$ cat config.mk
export PLATFORM = asap7
export DESIGN_NAME = bpsk_sample_gen
export DESIGN_NICKNAME = d
export VERILOG_FILES = /design/src/rtl/bpsk_pkg.sv /design/src/rtl/bpsk_sine_rom.sv /design/src/rtl/bpsk_sample_gen.sv
export SDC_FILE = /design/constraint.sdc
export NUM_CORES = 1
export LEC_CHECK = 0
export BUFFER_PORTS_ARGS = -buffer_cell BUFx2_ASAP7_75t_R
export CORE_ASPECT_RATIO = 0.5
export CORE_MARGIN = 1
export CORE_UTILIZATION = 28
export CORNER = BC
export DETAILED_ROUTE_END_ITERATION = 16
export SLEW_MARGIN = 40
export SYNTH_ARGS = -nofsm -noshare
export SYNTH_HDL_FRONTEND = slang
export SYNTH_SLANG_ARGS = --single-unit
$ cat constraint.sdc
# times in ps, capacitances in fF
create_clock -name Clk -period 296 [get_ports Clk]
set_input_delay 44.4 -clock Clk [delete_from_list [all_inputs] [get_ports Clk]]
set_output_delay 44.4 -clock Clk [all_outputs]
set_load 5 [all_outputs]
$ cat src/rtl/bpsk_pkg.sv
// Shared constants and types for the BPSK sample generator and related blocks.
package bpsk_pkg;

  localparam int unsigned LUT_DEPTH  = 32;
  localparam int unsigned PHASE_W    = $clog2(LUT_DEPTH);
  localparam logic [7:0]  IDLE_LEVEL = 8'd128;

  // One carrier period, round(128 + 127*sin(2*pi*k/32)), offset binary.
  localparam logic [7:0] SINE_LUT [LUT_DEPTH] = '{
    8'd128, 8'd153, 8'd177, 8'd199, 8'd218, 8'd234, 8'd245, 8'd253,
    8'd255, 8'd253, 8'd245, 8'd234, 8'd218, 8'd199, 8'd177, 8'd153,
    8'd128, 8'd103, 8'd79,  8'd57,  8'd38,  8'd22,  8'd11,  8'd3,
    8'd1,   8'd3,   8'd11,  8'd22,  8'd38,  8'd57,  8'd79,  8'd103
  };

  typedef enum logic {
    IDLE,
    SEND
  } state_t;

endpackage

$ cat src/rtl/bpsk_sine_rom.sv
// Combinational carrier ROM: phase index and polarity in, offset-binary sample out.
module bpsk_sine_rom
  import bpsk_pkg::*;
(
  input  logic [PHASE_W-1:0] phase,
  input  logic               polarity,
  output logic [7:0]         sample
);

  // Negative polarity is 256 - S, which in 8 bits is the two's complement of S.
  always_comb begin
    if (polarity) sample = SINE_LUT[phase];
    else          sample = ~SINE_LUT[phase] + 8'd1;
  end

endmodule

$ cat src/rtl/bpsk_sample_gen.sv
// BPSK sample generator: serialises bytes MSB-first into whole carrier periods
// of sine, polarity set per bit, as an 8-bit offset-binary sample stream.
// Optional macro BPSK_DIFF_ENC_EN selects differential encoding.
module bpsk_sample_gen
  import bpsk_pkg::*;
#(
  parameter int unsigned SAMPLE_DIV     = 16,
  parameter int unsigned CYCLES_PER_BIT = 4
) (
  input  logic       Clk,
  input  logic       Reset_n,
  input  logic [7:0] In_Data,
  input  logic       In_Valid,
  output logic       In_Ready,
  output logic [7:0] Sample,
  output logic       Sample_Strobe,
  output logic       Busy
);

  localparam int unsigned DIV_W = (SAMPLE_DIV > 1) ? $clog2(SAMPLE_DIV) : 1;
  localparam int unsigned CYC_W = (CYCLES_PER_BIT > 1) ? $clog2(CYCLES_PER_BIT) : 1;
  localparam logic [DIV_W-1:0]   DIV_LAST   = DIV_W'(SAMPLE_DIV - 1);
  localparam logic [CYC_W-1:0]   CYC_LAST   = CYC_W'(CYCLES_PER_BIT - 1);
  localparam logic [PHASE_W-1:0] PHASE_LAST = PHASE_W'(LUT_DEPTH - 1);

  state_t             state, state_d;
  logic [DIV_W-1:0]   div, div_d;
  logic [PHASE_W-1:0] phase, phase_d;
  logic [CYC_W-1:0]   cyc, cyc_d;
  logic [2:0]         bit_idx, bit_idx_d;
  logic [7:0]         shreg, shreg_d;
  logic [7:0]         sample_d;
  logic               strobe_d;

  logic tick, period_end, last_edge, accept, go_idle;
  logic bit_start, start_bit, start_pol, cur_pol;
  logic [PHASE_W-1:0] rom_phase;
  logic               rom_pol;
  logic [7:0]         rom_sample;

  bpsk_sine_rom u_rom (
    .phase    (rom_phase),
    .polarity (rom_pol),
    .sample   (rom_sample)
  );

  assign Busy = (state == SEND);

  // Decode sample strobe, period/bit boundaries and the handshake.
  always_comb begin
    tick       = (state == SEND) && (div == DIV_LAST);
    period_end = tick && (phase == PHASE_LAST);
    last_edge  = period_end && (cyc == CYC_LAST) && (bit_idx == 3'd0);
    In_Ready   = (state == IDLE) || last_edge;
    accept     = In_Valid && In_Ready;
    go_idle    = last_edge && !In_Valid;
    bit_start  = accept || (period_end && (cyc == CYC_LAST) && !last_edge);
    start_bit  = accept ? In_Data[7] : shreg[6];
  end

`ifdef BPSK_DIFF_ENC_EN
  logic ref_q;

  // Differential reference: toggles on each 1 bit, polarity follows it.
  always_comb begin
    start_pol = ref_q ^ start_bit;
    cur_pol   = ref_q;
  end

  // Reference register, cleared on return to idle only.
  always_ff @(posedge Clk or negedge Reset_n) begin
    if (!Reset_n)       ref_q <= 1'b0;
    else if (go_idle)   ref_q <= 1'b0;
    else if (bit_start) ref_q <= start_pol;
  end
`else
  // Absolute BPSK: polarity is the bit itself.
  always_comb begin
    start_pol = start_bit;
    cur_pol   = shreg[7];
  end
`endif

  // Next-state, counter and sample computation.
  always_comb begin
    state_d   = state;
    div_d     = div;
    phase_d   = phase;
    cyc_d     = cyc;
    bit_idx_d = bit_idx;
    shreg_d   = shreg;
    sample_d  = Sample;
    strobe_d  = 1'b0;
    rom_phase = phase;
    rom_pol   = cur_pol;
    if (accept) begin
      // Covers both a fresh start from idle and a back-to-back reload.
      state_d   = SEND;
      div_d     = '0;
      phase_d   = '0;
      cyc_d     = '0;
      bit_idx_d = 3'd7;
      shreg_d   = In_Data;
      rom_phase = '0;
      rom_pol   = start_pol;
      sample_d  = rom_sample;
      strobe_d  = 1'b1;
    end else if (last_edge) begin
      state_d   = IDLE;
      div_d     = '0;
      phase_d   = '0;
      cyc_d     = '0;
      bit_idx_d = '0;
      shreg_d   = '0;
      sample_d  = IDLE_LEVEL;
      strobe_d  = 1'b1;
    end else if (tick) begin
      div_d   = '0;
      phase_d = phase + 1'b1;
      if (period_end) begin
        if (cyc == CYC_LAST) begin
          cyc_d     = '0;
          bit_idx_d = bit_idx - 3'd1;
          shreg_d   = {shreg[6:0], 1'b0};
        end else begin
          cyc_d = cyc + 1'b1;
        end
      end
      rom_phase = phase_d;
      rom_pol   = bit_start ? start_pol : cur_pol;
      sample_d  = rom_sample;
      strobe_d  = 1'b1;
    end else if (state == SEND) begin
      div_d = div + 1'b1;
    end
  end

  // State, counter and output registers.
  always_ff @(posedge Clk or negedge Reset_n) begin
    if (!Reset_n) begin
      state         <= IDLE;
      div           <= '0;
      phase         <= '0;
      cyc           <= '0;
      bit_idx       <= '0;
      shreg         <= '0;
      Sample        <= IDLE_LEVEL;
      Sample_Strobe <= 1'b0;
    end else begin
      state         <= state_d;
      div           <= div_d;
      phase         <= phase_d;
      cyc           <= cyc_d;
      bit_idx       <= bit_idx_d;
      shreg         <= shreg_d;
      Sample        <= sample_d;
      Sample_Strobe <= strobe_d;
    end
  end

endmodule

After elaboration in Yosys (flattened, before gate mapping)
Memories as Yosys holds them, arrays and structs flattened. Cells that the tools add are included.

Flip-flop bits (word level): 32. Latch bits: 0. Bits in writable memories: 0. Memory bits (read-only): 256. Bits of input ports: 11. Output and inout port bits: 11. Logic and storage cells: 78. Memories: 1.

$add $sub $neg: 5. $mul: 0. Div/mod/pow operators: 0. $lt $le $gt $ge: 1. Eq/ne operators: 3. Shifts and indexed selects: 0. Multiplexer cells: 40. Bitwise logic cells: 3. Reduce and logical (&&, ||, !) cells: 17.

Memory list: (no name shown) (words 32, width 8, read ports 1, clocked after Yosys merged registers in 0, wr ports 0, line bpsk_sine_rom.sv:13) `else sample = ~SINE_LUT[phase] + 8'd1;`.

Operators by type and width (number): $mux 8 (11); $mux 5 (5); $mux 4 (4); $mux 3 (5); $mux 1 (10); $mux 2 (5); $reduce_bool 3->1 (3); $add 8x1->8 const B (1); $not 8->8 (1); $ge 6x6->1 const B (1); $logic_and 1x1->1 (6); $not 5->6 (1); $add 5x1->5 const B (1); $eq 5x5->1 const B (1); $add 4x1->4 const B (1); $eq 4x4->1 const B (1); $reduce_bool 4->1 (1); $logic_not 3->1 (1); $reduce_and 3->1 (1); $sub 3x1->3 const B (1); $add 2x1->2 const B (1); $eq 2x2->1 const B (1); $logic_or 1x1->1 (2); $reduce_and 2->1 (1); 3 further kinds (3).

Logic depth before layout (Yosys ltp)
Gate-level depths: netlist of the first run.

Word-level depth: 18. Gate-level depth with buffers: 12. Depth with buffers taken out: 8.

Cells and area by module
From an unflattened synthesis of the first run, not the netlist that was laid out.

Cells, all modules: 226. Area total of the unflattened synthesis: 31.085 µm².

Modules (own cells, without submodules): bpsk_sample_gen (times used 1, cells an instance 164, area each 24.669 µm², sequential area each 12.131 µm²); bpsk_sine_rom (times used 1, cells an instance 62, area each 6.415 µm², sequential area each 0.000 µm²).

Worst setup path after synthesis of the first run
Ideal clock, no wire load.

Path kind: flip-flop to flip-flop. Start point: register div[1]. End point: register Sample[1]. Library setup time: 15.6 ps. Arrival time: 272.8 ps. Required time: 280.4 ps. Path slack: 7.7 ps. Cell stages (with the launch flop): 11. Path buffers: 2. Period minus slack after synthesis: 288.3 ps. Path through: DFFASRHQNx1 OR5x1 OR4x1 BUFx6f AO21x1 BUFx6f AND2x2 OR3x1 AO33x2 XNOR2x1 OAI22x1.

Longest elaborated chain between the ends: 18. Elaborated cells on any way between the ends: 29. Those cells by class: 1 x add/sub; 1 x eq/ne; 14 x mux; 2 x bitwise; 10 x reduce/logical; 1 x memory.

Ends and longest elaborated chain: start: declaration (line bpsk_sample_gen.sv:27) `logic [DIV_W-1:0] div, div_d;`; start signal: assignment (line bpsk_sample_gen.sv:151) `div <= div_d;`; $eq 4x4->1 * (line bpsk_sample_gen.sv:51) `tick = (state == SEND) && (div == DIV_LAST);`; $logic_and 1x1->1 * (line bpsk_sample_gen.sv:51); $logic_and 1x1->1 (line bpsk_sample_gen.sv:52) `period_end = tick && (phase == PHASE_LAST);`; $logic_and 1x1->1 (line bpsk_sample_gen.sv:53, bpsk_sample_gen.sv:57); $logic_and 1x1->1 (line bpsk_sample_gen.sv:53) `last_edge = period_end && (cyc == CYC_LAST) && (bit_idx == 3'd0);`; $logic_or 1x1->1 (line bpsk_sample_gen.sv:54) `In_Ready = (state == IDLE) || last_edge;`; $logic_and 1x1->1 (line bpsk_sample_gen.sv:55) `accept = In_Valid && In_Ready;`; $mux 5 (line bpsk_sample_gen.sv:96) `if (accept) begin`; $not 5->6 (not written as such) (line bpsk_sine_rom.sv:12, bpsk_sine_rom.sv:13); $mem_v2 32x8; $mux 8 (not written as such) (2 in a row) (line bpsk_sine_rom.sv:13); $not 8->8 (line bpsk_sine_rom.sv:13); $add 8x1->8 (line bpsk_sine_rom.sv:13); $mux 8 (line bpsk_sine_rom.sv:12) `if (polarity) sample = SINE_LUT[phase];`; $mux 8 (line bpsk_sample_gen.sv:117) `end else if (tick) begin`; $mux 8 (line bpsk_sample_gen.sv:108) `end else if (last_edge) begin`; $mux 8 (line bpsk_sample_gen.sv:96); end signal: assignment (line bpsk_sample_gen.sv:156) `Sample <= sample_d;`; end: declaration (line bpsk_sample_gen.sv:15) `output logic [7:0] Sample,`.

Mark *: on every way between the ends. The rest lies on a longest branch, timed or not. The select of a mux whose other input is x is not followed. A chain may end at the register's enable or synchronous reset.

Final worst setup path of the first run
Start point: register phase[2]. End point: register Sample[1].

Longest elaborated chain between the ends: 17. Elaborated cells on any way between the ends: 29. Those cells by class: 2 x add/sub; 1 x eq/ne; 14 x mux; 2 x bitwise; 9 x reduce/logical; 1 x memory.

Ends and longest elaborated chain: start: declaration (line bpsk_sample_gen.sv:28) `logic [PHASE_W-1:0] phase, phase_d;`; start signal: assignment (line bpsk_sample_gen.sv:152) `phase <= phase_d;`; parallel branches: the longest is 17 deep, another holds $mem_v2 32x8.

Several ways; the timed one is not identified. The select of a mux whose other input is x is not followed.

==> impl_results.md, run 1 <==
- Die area: 165.8 um2
- Final period utilization: 0.9726
- Initial Utilization: 0.2939
- H-tree lvl count: 2
- Wire length on M2: 263 um
- Crit Path Category: flip-flop to flip-flop
- Max Cap Viol: 0
- Crit-path max FO: 16
- Largest net degree at the start of global routing: 33
- TritonCTS Buffers: 5
- Clock Path Buffers: 2
- Row cnt: 27
- Min cycle time layout: 287.9 ps
- Routed wire length on M3: 319 um
- Async SR Flop Fraction: 1.000
- Drt total wl: ~640 um
- Most frequent cell after synthesis: DFFASRHQNx1
- TritonRoute pass-1 iters: 4
- Worst-path clk slew: between 15 and 20 ps
- WP data required: 323 ps
- Peak supply drop: around 6.5 mV
- Area leader, netlist: DFFASRHQNx1
- RSZ-0062 raised after global routing: false
- Sequential share of the synthesized area: 0.3731
- Final setup fails: 0
- Hold_buf cts: 0
- DR vias: 2417
- Setup Skew: 2.985 ps
- Clock latency on the worst-skew pair: 42 ps
- Area growth from synthesis to layout: 17.09%
- # fillers: between 500 and 600
- Fraction of layout cells with a size suffix above 1: 0.3311
- Global route overflow: 0
- Core ar.: 110.6 um2
- GRT Util Overall: 0.04816
- Max-slew headroom: 0.6612
- Diodes inserted: 0
- I/O pin total: 22
- Synthesized cell area: 32.51 um2
- Port-buffer cells: 21
- Syn Inst Count: 229
- Final Hold Fails: 0
- PwrDens: 28780 mW/mm2
- Syn Area/Cell: approximately 0.14 um2
- Root Buffer: BUFx4
- WL per Instance: 1.853 um
- Critical path arrival: between 300 and 400 ps
- Synth top cells by count: DFFASRHQNx1, INVx1, AO21x1
- Initial drt markers: 76
- M4 routed WL: 38 um
- Chip Height: 9.620 um
- Number of synthesized register bits: 32
- Estimated wirelength of the detail-placed design: 493 um
- First-pass GRT wire length: about 1100 um
- Total negative setup slack: 0 ps
- Routed Antenna Nets: 0
- Multi-input gate area: 17.80 um2
- DRC errors left: 0
- Clk sink count: 32
- Critical-path top delay cell: DFFASRHQNx1
- Ranking of synthesized cells by area: DFFASRHQNx1, AO21x1, OR3x1
- CP Capture Type: flip-flop
- Outcome: completed
- Avg Vias per Cell: 6.965
- Vias in the first global route: 2221
- Routability Congestion: 0.5732
- Worst-Margin Slew: between 100 and 150 ps
- Register Area: 12.13 um2
- Synth unique cells: 38
- Min-Delay Path Class: input pin to flip-flop
- Synth top area share: 0.3731
- Layout net count: slightly above 300
- Dpl cells: 338
- CTS tree: done
- CP max stage delay: 44 ps
- Dominant synthesized flop cell: DFFASRHQNx1
- Worst-path cell chain: OR5x1, OR4x1, BUFx6f, OA21x2, AO221x2, AND2x2, AO33x2, XNOR2x1, OAI22x1
- Critical Path Source Type: flip-flop
- Peak Freq: 3474 MHz
- Final Slew Violations: 0
- Fin cells: 347
- Die Wd: roughly 17 um
- P_leak: 19.76 nW
- Synthesis Warnings: 1
==> stage by stage <==
stage	hold WS, ps	worst slack [ps]	power [mW]	area (um2)	utilization
floorplan	18.61	7.680	0.8704	33.87	-
global placement	38.53	8.891	0.9641	37.06	0.3350
detailed placement	39.13	7.244	0.9677	37.06	0.3350
CTS	15.36	2.770	1.097	37.97	0.3432
global route	14.72	2.757	1.131	38.07	0.3441
finish	16.07	8.118	1.096	38.07	0.3441
==> cells by family (layout without fill, tap and decap cells) <==
kind of cell | count (synthesis) | count (layout) | share of synthesized area
other | 1 | 32 | 0.001345
AND/OR/NAND/NOR | 72 | 72 | 0.2188
flip-flops | 32 | 32 | 0.3731
AO/OA/AOI/OAI | 73 | 73 | 0.2717
XOR/XNOR | 11 | 11 | 0.05650
buffers and inverters | 40 | 73 | 0.07848
==> report_power, final <==
part	switching (mW)	internal, mW
sequential	0.0281	0.211
clock	0.0610	0.0669
combinational	0.378	0.351
==> area by class of cell <==
| cell class | count | area share |
|---|---|---|
| well taps | 54 | 0.04136 |
| tie cells | 32 | 0.03677 |
| clock buffers | 6 | 0.01953 |
| inverters | 27 | 0.03102 |
| clock inverters | 2 | 0.004213 |
| flip-flops and latches | 32 | 0.3187 |
| repair buffers | 38 | 0.08081 |
| multi-input cells | 156 | 0.4676 |
==> worst paths after layout <==
kind | startpoint | to | slack [ps] | cells after the start
max | phase[2] | Sample[1] | 8 | 9
min | In_Data[0] | shreg[0] | 16 | 2
max reg2reg | phase[2] | Sample[1] | 8 | 9
min reg2reg | Sample[2] | Sample[2] | 39 | 1
max in group asynchronous | Reset_n | Sample[7] | 225 | 1
min in group asynchronous | Reset_n | div[2] | 20 | 1
==> state kept, by name (all words and copies together), names as in the netlist <==
signal	count
Sample	8
shreg	8
phase	5
div	4
bit_idx	3
cyc	2
Busy	1
Sample_Strobe	1
==> layer usage <==
metal | part of all wire | vias up | GRT usage
M7 | 0 | - | 0
M6 | 0 | 0 | 0
M5 | 0.034 | 0 | 0.01540
M4 | 0.059 | 21 | 0.009151
M3 | 0.50 | 113 | 0.09539
M2 | 0.41 | 1379 | 0.1133
M1 | - | 904 | -
==> critical path, delay by kind of cell, from the launching register on <==
family,cells,cell delay (ps)
AND/OR/NAND/NOR,3,91
flip-flops,1,44
XOR/XNOR,1,17
AO/OA/AOI/OAI,4,97
buffers and inverters,1,22
==> what timing repair did <==
action	in CTS	in global routing
gates resized for setup	0	1
hold endpoints to repair	0	0
setup buffers	0	1
setup endpoints to repair	0	2
==> cell usage in the layout (no fill, tap or decap), types with 3 or more instances in the layout <==
cell type	instances
OAI21x1	7
AO21x1	17
AND3x1	10
AND2x2	9
NAND2x2	3
OA21x2	11
NAND2x1	9
DFFASRHQNx1	32
BUFx4	5
OR4x1	3
NOR3x1	5
BUFx3	16
XNOR2x2	4
AO32x1	5
BUFx2	21
TIEHIx1	32
OR2x2	5
NOR2x1	7
INVx1	27
OAI22x1	6
AO222x2	6
XNOR2x1	5
OA211x2	4
OR3x1	15
AOI21x1	5
Note: power is estimated with default switching activity, not from simulation.
==> inputs of run 2 (changes only) <==
RECOVER_POWER = 50   (was default)
clock period = 320 ps   (was 296 ps; I/O delays follow)
==> impl_results.md, run 2 (same netlist as run 1, synthesis figures left out) <==
- Max-slew headroom: 0.6337 (-0.02749)
- Worst-path clk slew: 17 ps (about the same)
- Launch point of the worst path: Busy
- Clock power frac: 0.120 (+0.003)
- First-pass GRT wire length: 1075 um (+2.3%)
- Final setup fails: 0 (unchanged)
- Routability Congestion: 0.5776 (+0.77%)
- WP data required: 347 ps (+24 ps)
- H-tree lvl count: 2 (unchanged)
- WL per Instance: 1.924 um (+3.8%)
- Area growth from synthesis to layout: 15.34%
- Outcome: completed
- Combinational share of power: 0.658 (-0.007)
- Chip Height: 9.620 um (unchanged)
- CTS tree: done
- Fraction of layout cells with a size suffix above 1: 0.3136 (-0.01747)
- Drt total wl: 656 um (+2.0%)
- Final Hold Fails: 0 (unchanged)
- Port-buffer cells: 21 (unchanged)
- Vias in the first global route: 2224 (+0.14%)
- Core ar.: 110.6 um2 (unchanged)
- Initial Utilization: 0.2939 (unchanged)
- Initial drt markers: 72 (-5.3%)
- # fillers: 502 (-1.6%)
- Row cnt: 27 (unchanged)
- Final Slew Violations: 0 (unchanged)
- Max Cap Viol: 0 (unchanged)
- Global route overflow: 0 (unchanged)
- Largest net degree at the start of global routing: 33 (unchanged)
- Diodes inserted: 0 (unchanged)
- Layout net count: 297 (-2.0%)
- Setup Skew: 3.075 ps (+0.08999 ps)
- DR vias: 2413 (-0.17%)
- Min cycle time layout: 305.1 ps (+17.23 ps)
- Total negative setup slack: 0 ps (unchanged)
- Crit Path Category: flip-flop to flip-flop
- Commonest cells after routing, fill and taps aside: DFFASRHQNx1, TIEHIx1, INVx1
- R2R cell count: 9 (unchanged)
- M4 routed WL: 48 um (+26%)
- TritonRoute pass-1 iters: 2 (-2)
- Reg2reg start: Busy
- Estimated wirelength of the detail-placed design: 499.5 um (+1.3%)
- Root Buffer: BUFx4
- Clock latency on the worst-skew pair: 42 ps (about the same)
- GRT Util Overall: 0.04952 (+0.001359)
- Setup ws final: 14.88 ps (+6.765 ps)
- P_leak: 19.01 nW (-3.8%)
- Fin cells: 341 (-1.7%)
- RSZ-0062 raised after global routing: false
- Clock Path Buffers: 2 (unchanged)
- Routed wire length on M3: 309 um (-3.1%)
- Post-CTS setup buffers: 0 (unchanged)
- Reg2Reg Setup Slack: 15 ps (+7 ps)
- PwrDens: 26820 mW/mm2 (-6.8%)
- Switching Share: 0.4261 (about the same)
- DRC errors left: 0 (unchanged)
- Min-Delay Path Class: input pin to flip-flop
- Critical Path Source Type: flip-flop
- Dpl cells: 333 (-1.5%)
- Die Wd: 17.24 um (unchanged)
- Die area: 165.8 um2 (unchanged)
- Net Switching: 0.4287 mW (-8.2%)
- TritonCTS Buffers: 5 (unchanged)
- I/O pin total: 22 (unchanged)
- DP Worst Slack: 20.63 ps (+13.38 ps)
- Wire length on M2: 275 um (+4.6%)
- Register share of total power: 0.222 (+0.004)
- Peak Freq: 3277 MHz (-5.6%)
- CP Capture Point: Sample[1]
- Worst-Margin Slew: 117.2 ps (+8.798 ps)
- CP Capture Type: flip-flop
- Peak supply drop: 6.226 mV (-4.0%)
- Clk sink count: 32 (unchanged)
- Critical path arrival: 332 ps (+17 ps)
- Post-CTS sizing: 0 (unchanged)
- Cell Int Power: 0.5772 mW (-8.2%)
- Largest registers: Sample (8), shreg (8), phase (5)
- Fin Hold WS: 19.97 ps (+3.898 ps)
- Crit-path max FO: 16 (unchanged)
- Final period utilization: 0.9535 (-0.01908)
- Worst r2r dst: Sample[1]
- Routed Antenna Nets: 0 (unchanged)
- Avg Vias per Cell: 7.076 (+1.6%)
- Hold_buf cts: 0 (unchanged)
run 2: routing by layer:
layer | track usage | part of all wire | vias up
M7 | 0 | 0 | -
M6 | 0 | 0 | 0
M5 | 0.01619 | 0.034 | 0
M4 | 0.01197 | 0.073 | 25
M3 | 0.09539 | 0.47 | 111
M2 | 0.1168 | 0.42 | 1383
M1 | - | - | 894
run 2: layout make-up:
| cell class | count | area [um2] | share of cell area |
|---|---|---|---|
| clock inverter | 1 | 0.07290 | 0.001944 |
| inverter | 27 | 1.181 | 0.03149 |
| sequential | 32 | 12.13 | 0.3235 |
| tie | 32 | 1.400 | 0.03732 |
| multi-input combinational | 156 | 17.79 | 0.4743 |
| timing repair buffer | 32 | 2.493 | 0.06649 |
| tap | 54 | 1.575 | 0.04199 |
| clock buffer | 7 | 0.8602 | 0.02294 |
run 2: worst min-delay path by stage:
| stage | depth (start not counted) | startpoint | slack (ps) | to |
|---|---|---|---|---|
| 2_1_floorplan | 0 | Reset_n | 22 | Sample[7] |
| 3_3_place_gp | 1 | Sample[1] | 38 | Sample[1] |
| 3_5_place_dp | 1 | Sample[4] | 39 | Sample[4] |
| 4_1_cts | 2 | In_Data[0] | 20 | shreg[0] |
| 5_1_grt | 2 | In_Data[0] | 19 | shreg[0] |
| 6_report | 2 | In_Data[0] | 20 | shreg[0] |
run 2: stage by stage:
stage / util / total power, mW / area, um2
2_1_floorplan: - / 0.8051 / 33.87
3_3_place_gp: 0.3306 / 0.8823 / 36.57
3_5_place_dp: 0.3306 / 0.8874 / 36.57
4_1_cts: 0.3390 / 1.010 / 37.50
5_1_grt: 0.3390 / 1.043 / 37.50
6_report: 0.3390 / 1.006 / 37.50
run 2: power groups by stage:
stage	Sequential, mW	Clock (mW)	Combinational, mW
floorplan	0.231	0	0.574
global placement	0.227	0	0.656
detailed placement	0.227	0	0.660
CTS	0.224	0.124	0.662
global route	0.226	0.128	0.689
finish	0.224	0.121	0.662
run 2: worst max-delay path, cell delays in order, from the launching register on:
cell and delay (ps):
DFFASRHQNx1 53, OR5x1 38, OR4x1 29, BUFx3 28
OA21x2 27, AO221x1 35, AND2x2 20, AO33x2 29
XNOR2x1 17, OAI22x1 11
==> inputs of run 3 (changes only) <==
PLACE_DENSITY = 0.48   (was default)
==> impl_results.md, run 3 (same netlist as run 1, synthesis figures left out) <==
- Layout net count: 298 (+0.34%)
- PwrDens: 26720 mW/mm2 (-0.40%)
- Initial Utilization: 0.2939 (unchanged)
- Clock latency on the worst-skew pair: 41 ps (about the same)
- Outcome: completed
- Post-route cell area: 37.63 um2 (+0.35%)
- Dpl cells: 334 (+0.30%)
- Max Cap Viol: 0 (unchanged)
- Worst-path clk slew: 16 ps (about the same)
- H-tree lvl count: 2 (unchanged)
- Clock Path Buffers: 2 (unchanged)
- Diodes inserted: 0 (unchanged)
- Port-buffer cells: 21 (unchanged)
- DP Worst Slack: 19.63 ps (-0.9986 ps)
- Setup Skew: 2.385 ps (-0.6903 ps)
- Register Area: 12.13 um2 (unchanged)
- CTS tree: done
- Peak supply drop: 5.550 mV (-11%)
- Setup ws final: 15.48 ps (+0.5932 ps)
- Area growth from synthesis to layout: 15.74%
- Post-CTS sizing: 0 (unchanged)
- RSZ-0062 raised after global routing: false
- Min cycle time layout: 304.5 ps (-0.5932 ps)
- Die Wd: 17.24 um (unchanged)
- Post-CTS setup buffers: 0 (unchanged)
- Critical path arrival: 332 ps (about the same)
- Initial drt markers: 106 (+47%)
- Total design power: 1.005 mW (about the same)
- DRC errors left: 0 (unchanged)
- Clk sink count: 32 (unchanged)
- GRT Util Overall: 0.05042 (+0.0009033)
- Commonest cells after routing, fill and taps aside: DFFASRHQNx1, TIEHIx1, INVx1
- P_leak: 19.24 nW (+1.2%)
- Estimated wirelength of the detail-placed design: 489.1 um (-2.1%)
- Global route overflow: 0 (unchanged)
- Die area: 165.8 um2 (unchanged)
- WP data required: 348 ps (about the same)
- Final Hold Fails: 0 (unchanged)
- Min-Delay Path Class: input pin to flip-flop
- Avg Vias per Cell: 6.912 (-2.3%)
- Vias in the first global route: 2178 (-2.1%)
- I/O pin total: 22 (unchanged)
- Multi-input gate area: 17.79 um2 (unchanged)
- Area of placed instances: 36.71 um2 (+0.40%)
- Crit Path Category: flip-flop to flip-flop
- Row cnt: 27 (unchanged)
- Routability Congestion: 0.5462 (-5.4%)
- DR vias: 2364 (-2.0%)
- Final Core Density: 0.3402 (+0.001186)
- # fillers: 540 (+7.6%)
- Fin cells: 342 (+0.29%)
- Fraction of layout cells with a size suffix above 1: 0.3160 (+0.002383)
- Crit-path max FO: 15 (-1)
- TritonRoute pass-1 iters: 3 (+1)
- Drt total wl: 648 um (-1.2%)
- Total negative setup slack: 0 ps (unchanged)
- Worst-Margin Slew: 115.2 ps (-2.038 ps)
- WL per Instance: 1.895 um (-1.5%)
- Peak Freq: 3284 MHz (+0.19%)
- Final period utilization: 0.9516 (-0.001854)
- Largest registers: Sample (8), shreg (8), phase (5)
- Critical Path Source Type: flip-flop
- Hold_buf cts: 0 (unchanged)
- TritonCTS Buffers: 5 (unchanged)
- Largest net degree at the start of global routing: 33 (unchanged)
- Routed Antenna Nets: 0 (unchanged)
- Chip Height: 9.620 um (unchanged)
- Max-slew headroom: 0.6401 (+0.006370)
- Fin Hold WS: 20.57 ps (+0.5998 ps)
- Final setup fails: 0 (unchanged)
- Root Buffer: BUFx4
- CP Capture Type: flip-flop
- Core ar.: 110.6 um2 (unchanged)
- Final Slew Violations: 0 (unchanged)
- First-pass GRT wire length: 1078 um (+0.28%)
## run 3: cell types whose count changed in the layout (fill, tap and decap cells not counted), sizes merged
cell	previous run	this run
BUF	39	40
## run 3: area by class of cell
cell class,instances,area share
repair buffers,33,0.06974
clock inverters,1,0.001937
flip-flops and latches,32,0.3224
tie cells,32,0.03719
clock buffers,7,0.02286
inverters,27,0.03138
well taps,54,0.04184
multi-input cells,156,0.4727
## run 3: critical path, cell delays in order, from the launching register on
cell and delay [ps]:
DFFASRHQNx1 49, OR5x1 41, OR4x1 36, BUFx6f 22
OA21x2 24, AO221x1 36, AND2x2 20, AO33x2 29
XNOR2x1 17, OAI22x1 11
## run 3: power by group
group	internal (mW)	switching, mW	leakage, nW
Clock	0.0669	0.0560	0.734
Sequential	0.195	0.0276	3.70
Combinational	0.315	0.345	14.8
## run 3: routing by layer
layer / global-route usage / wire length, um / vias to the layer above
M1: - / - / 892
M2: 0.1270 / 292 / 1339
M3: 0.09017 / 286 / 107
M4: 0.01244 / 41 / 26
M5: 0.01567 / 27 / 0
M6: 0 / 0 / 0
M7: 0 / 0 / -
## run 3: worst paths after layout
path                             from        end  slack (ps)  cells after the start
max                            cyc[0]  Sample[1]          15                      9
min                        In_Data[0]   shreg[0]          21                      2
max reg2reg                    cyc[0]  Sample[1]          15                      9
min reg2reg                 Sample[2]  Sample[2]          39                      1
max in group asynchronous     Reset_n  Sample[7]         244                      1
min in group asynchronous     Reset_n   phase[1]          22                      1
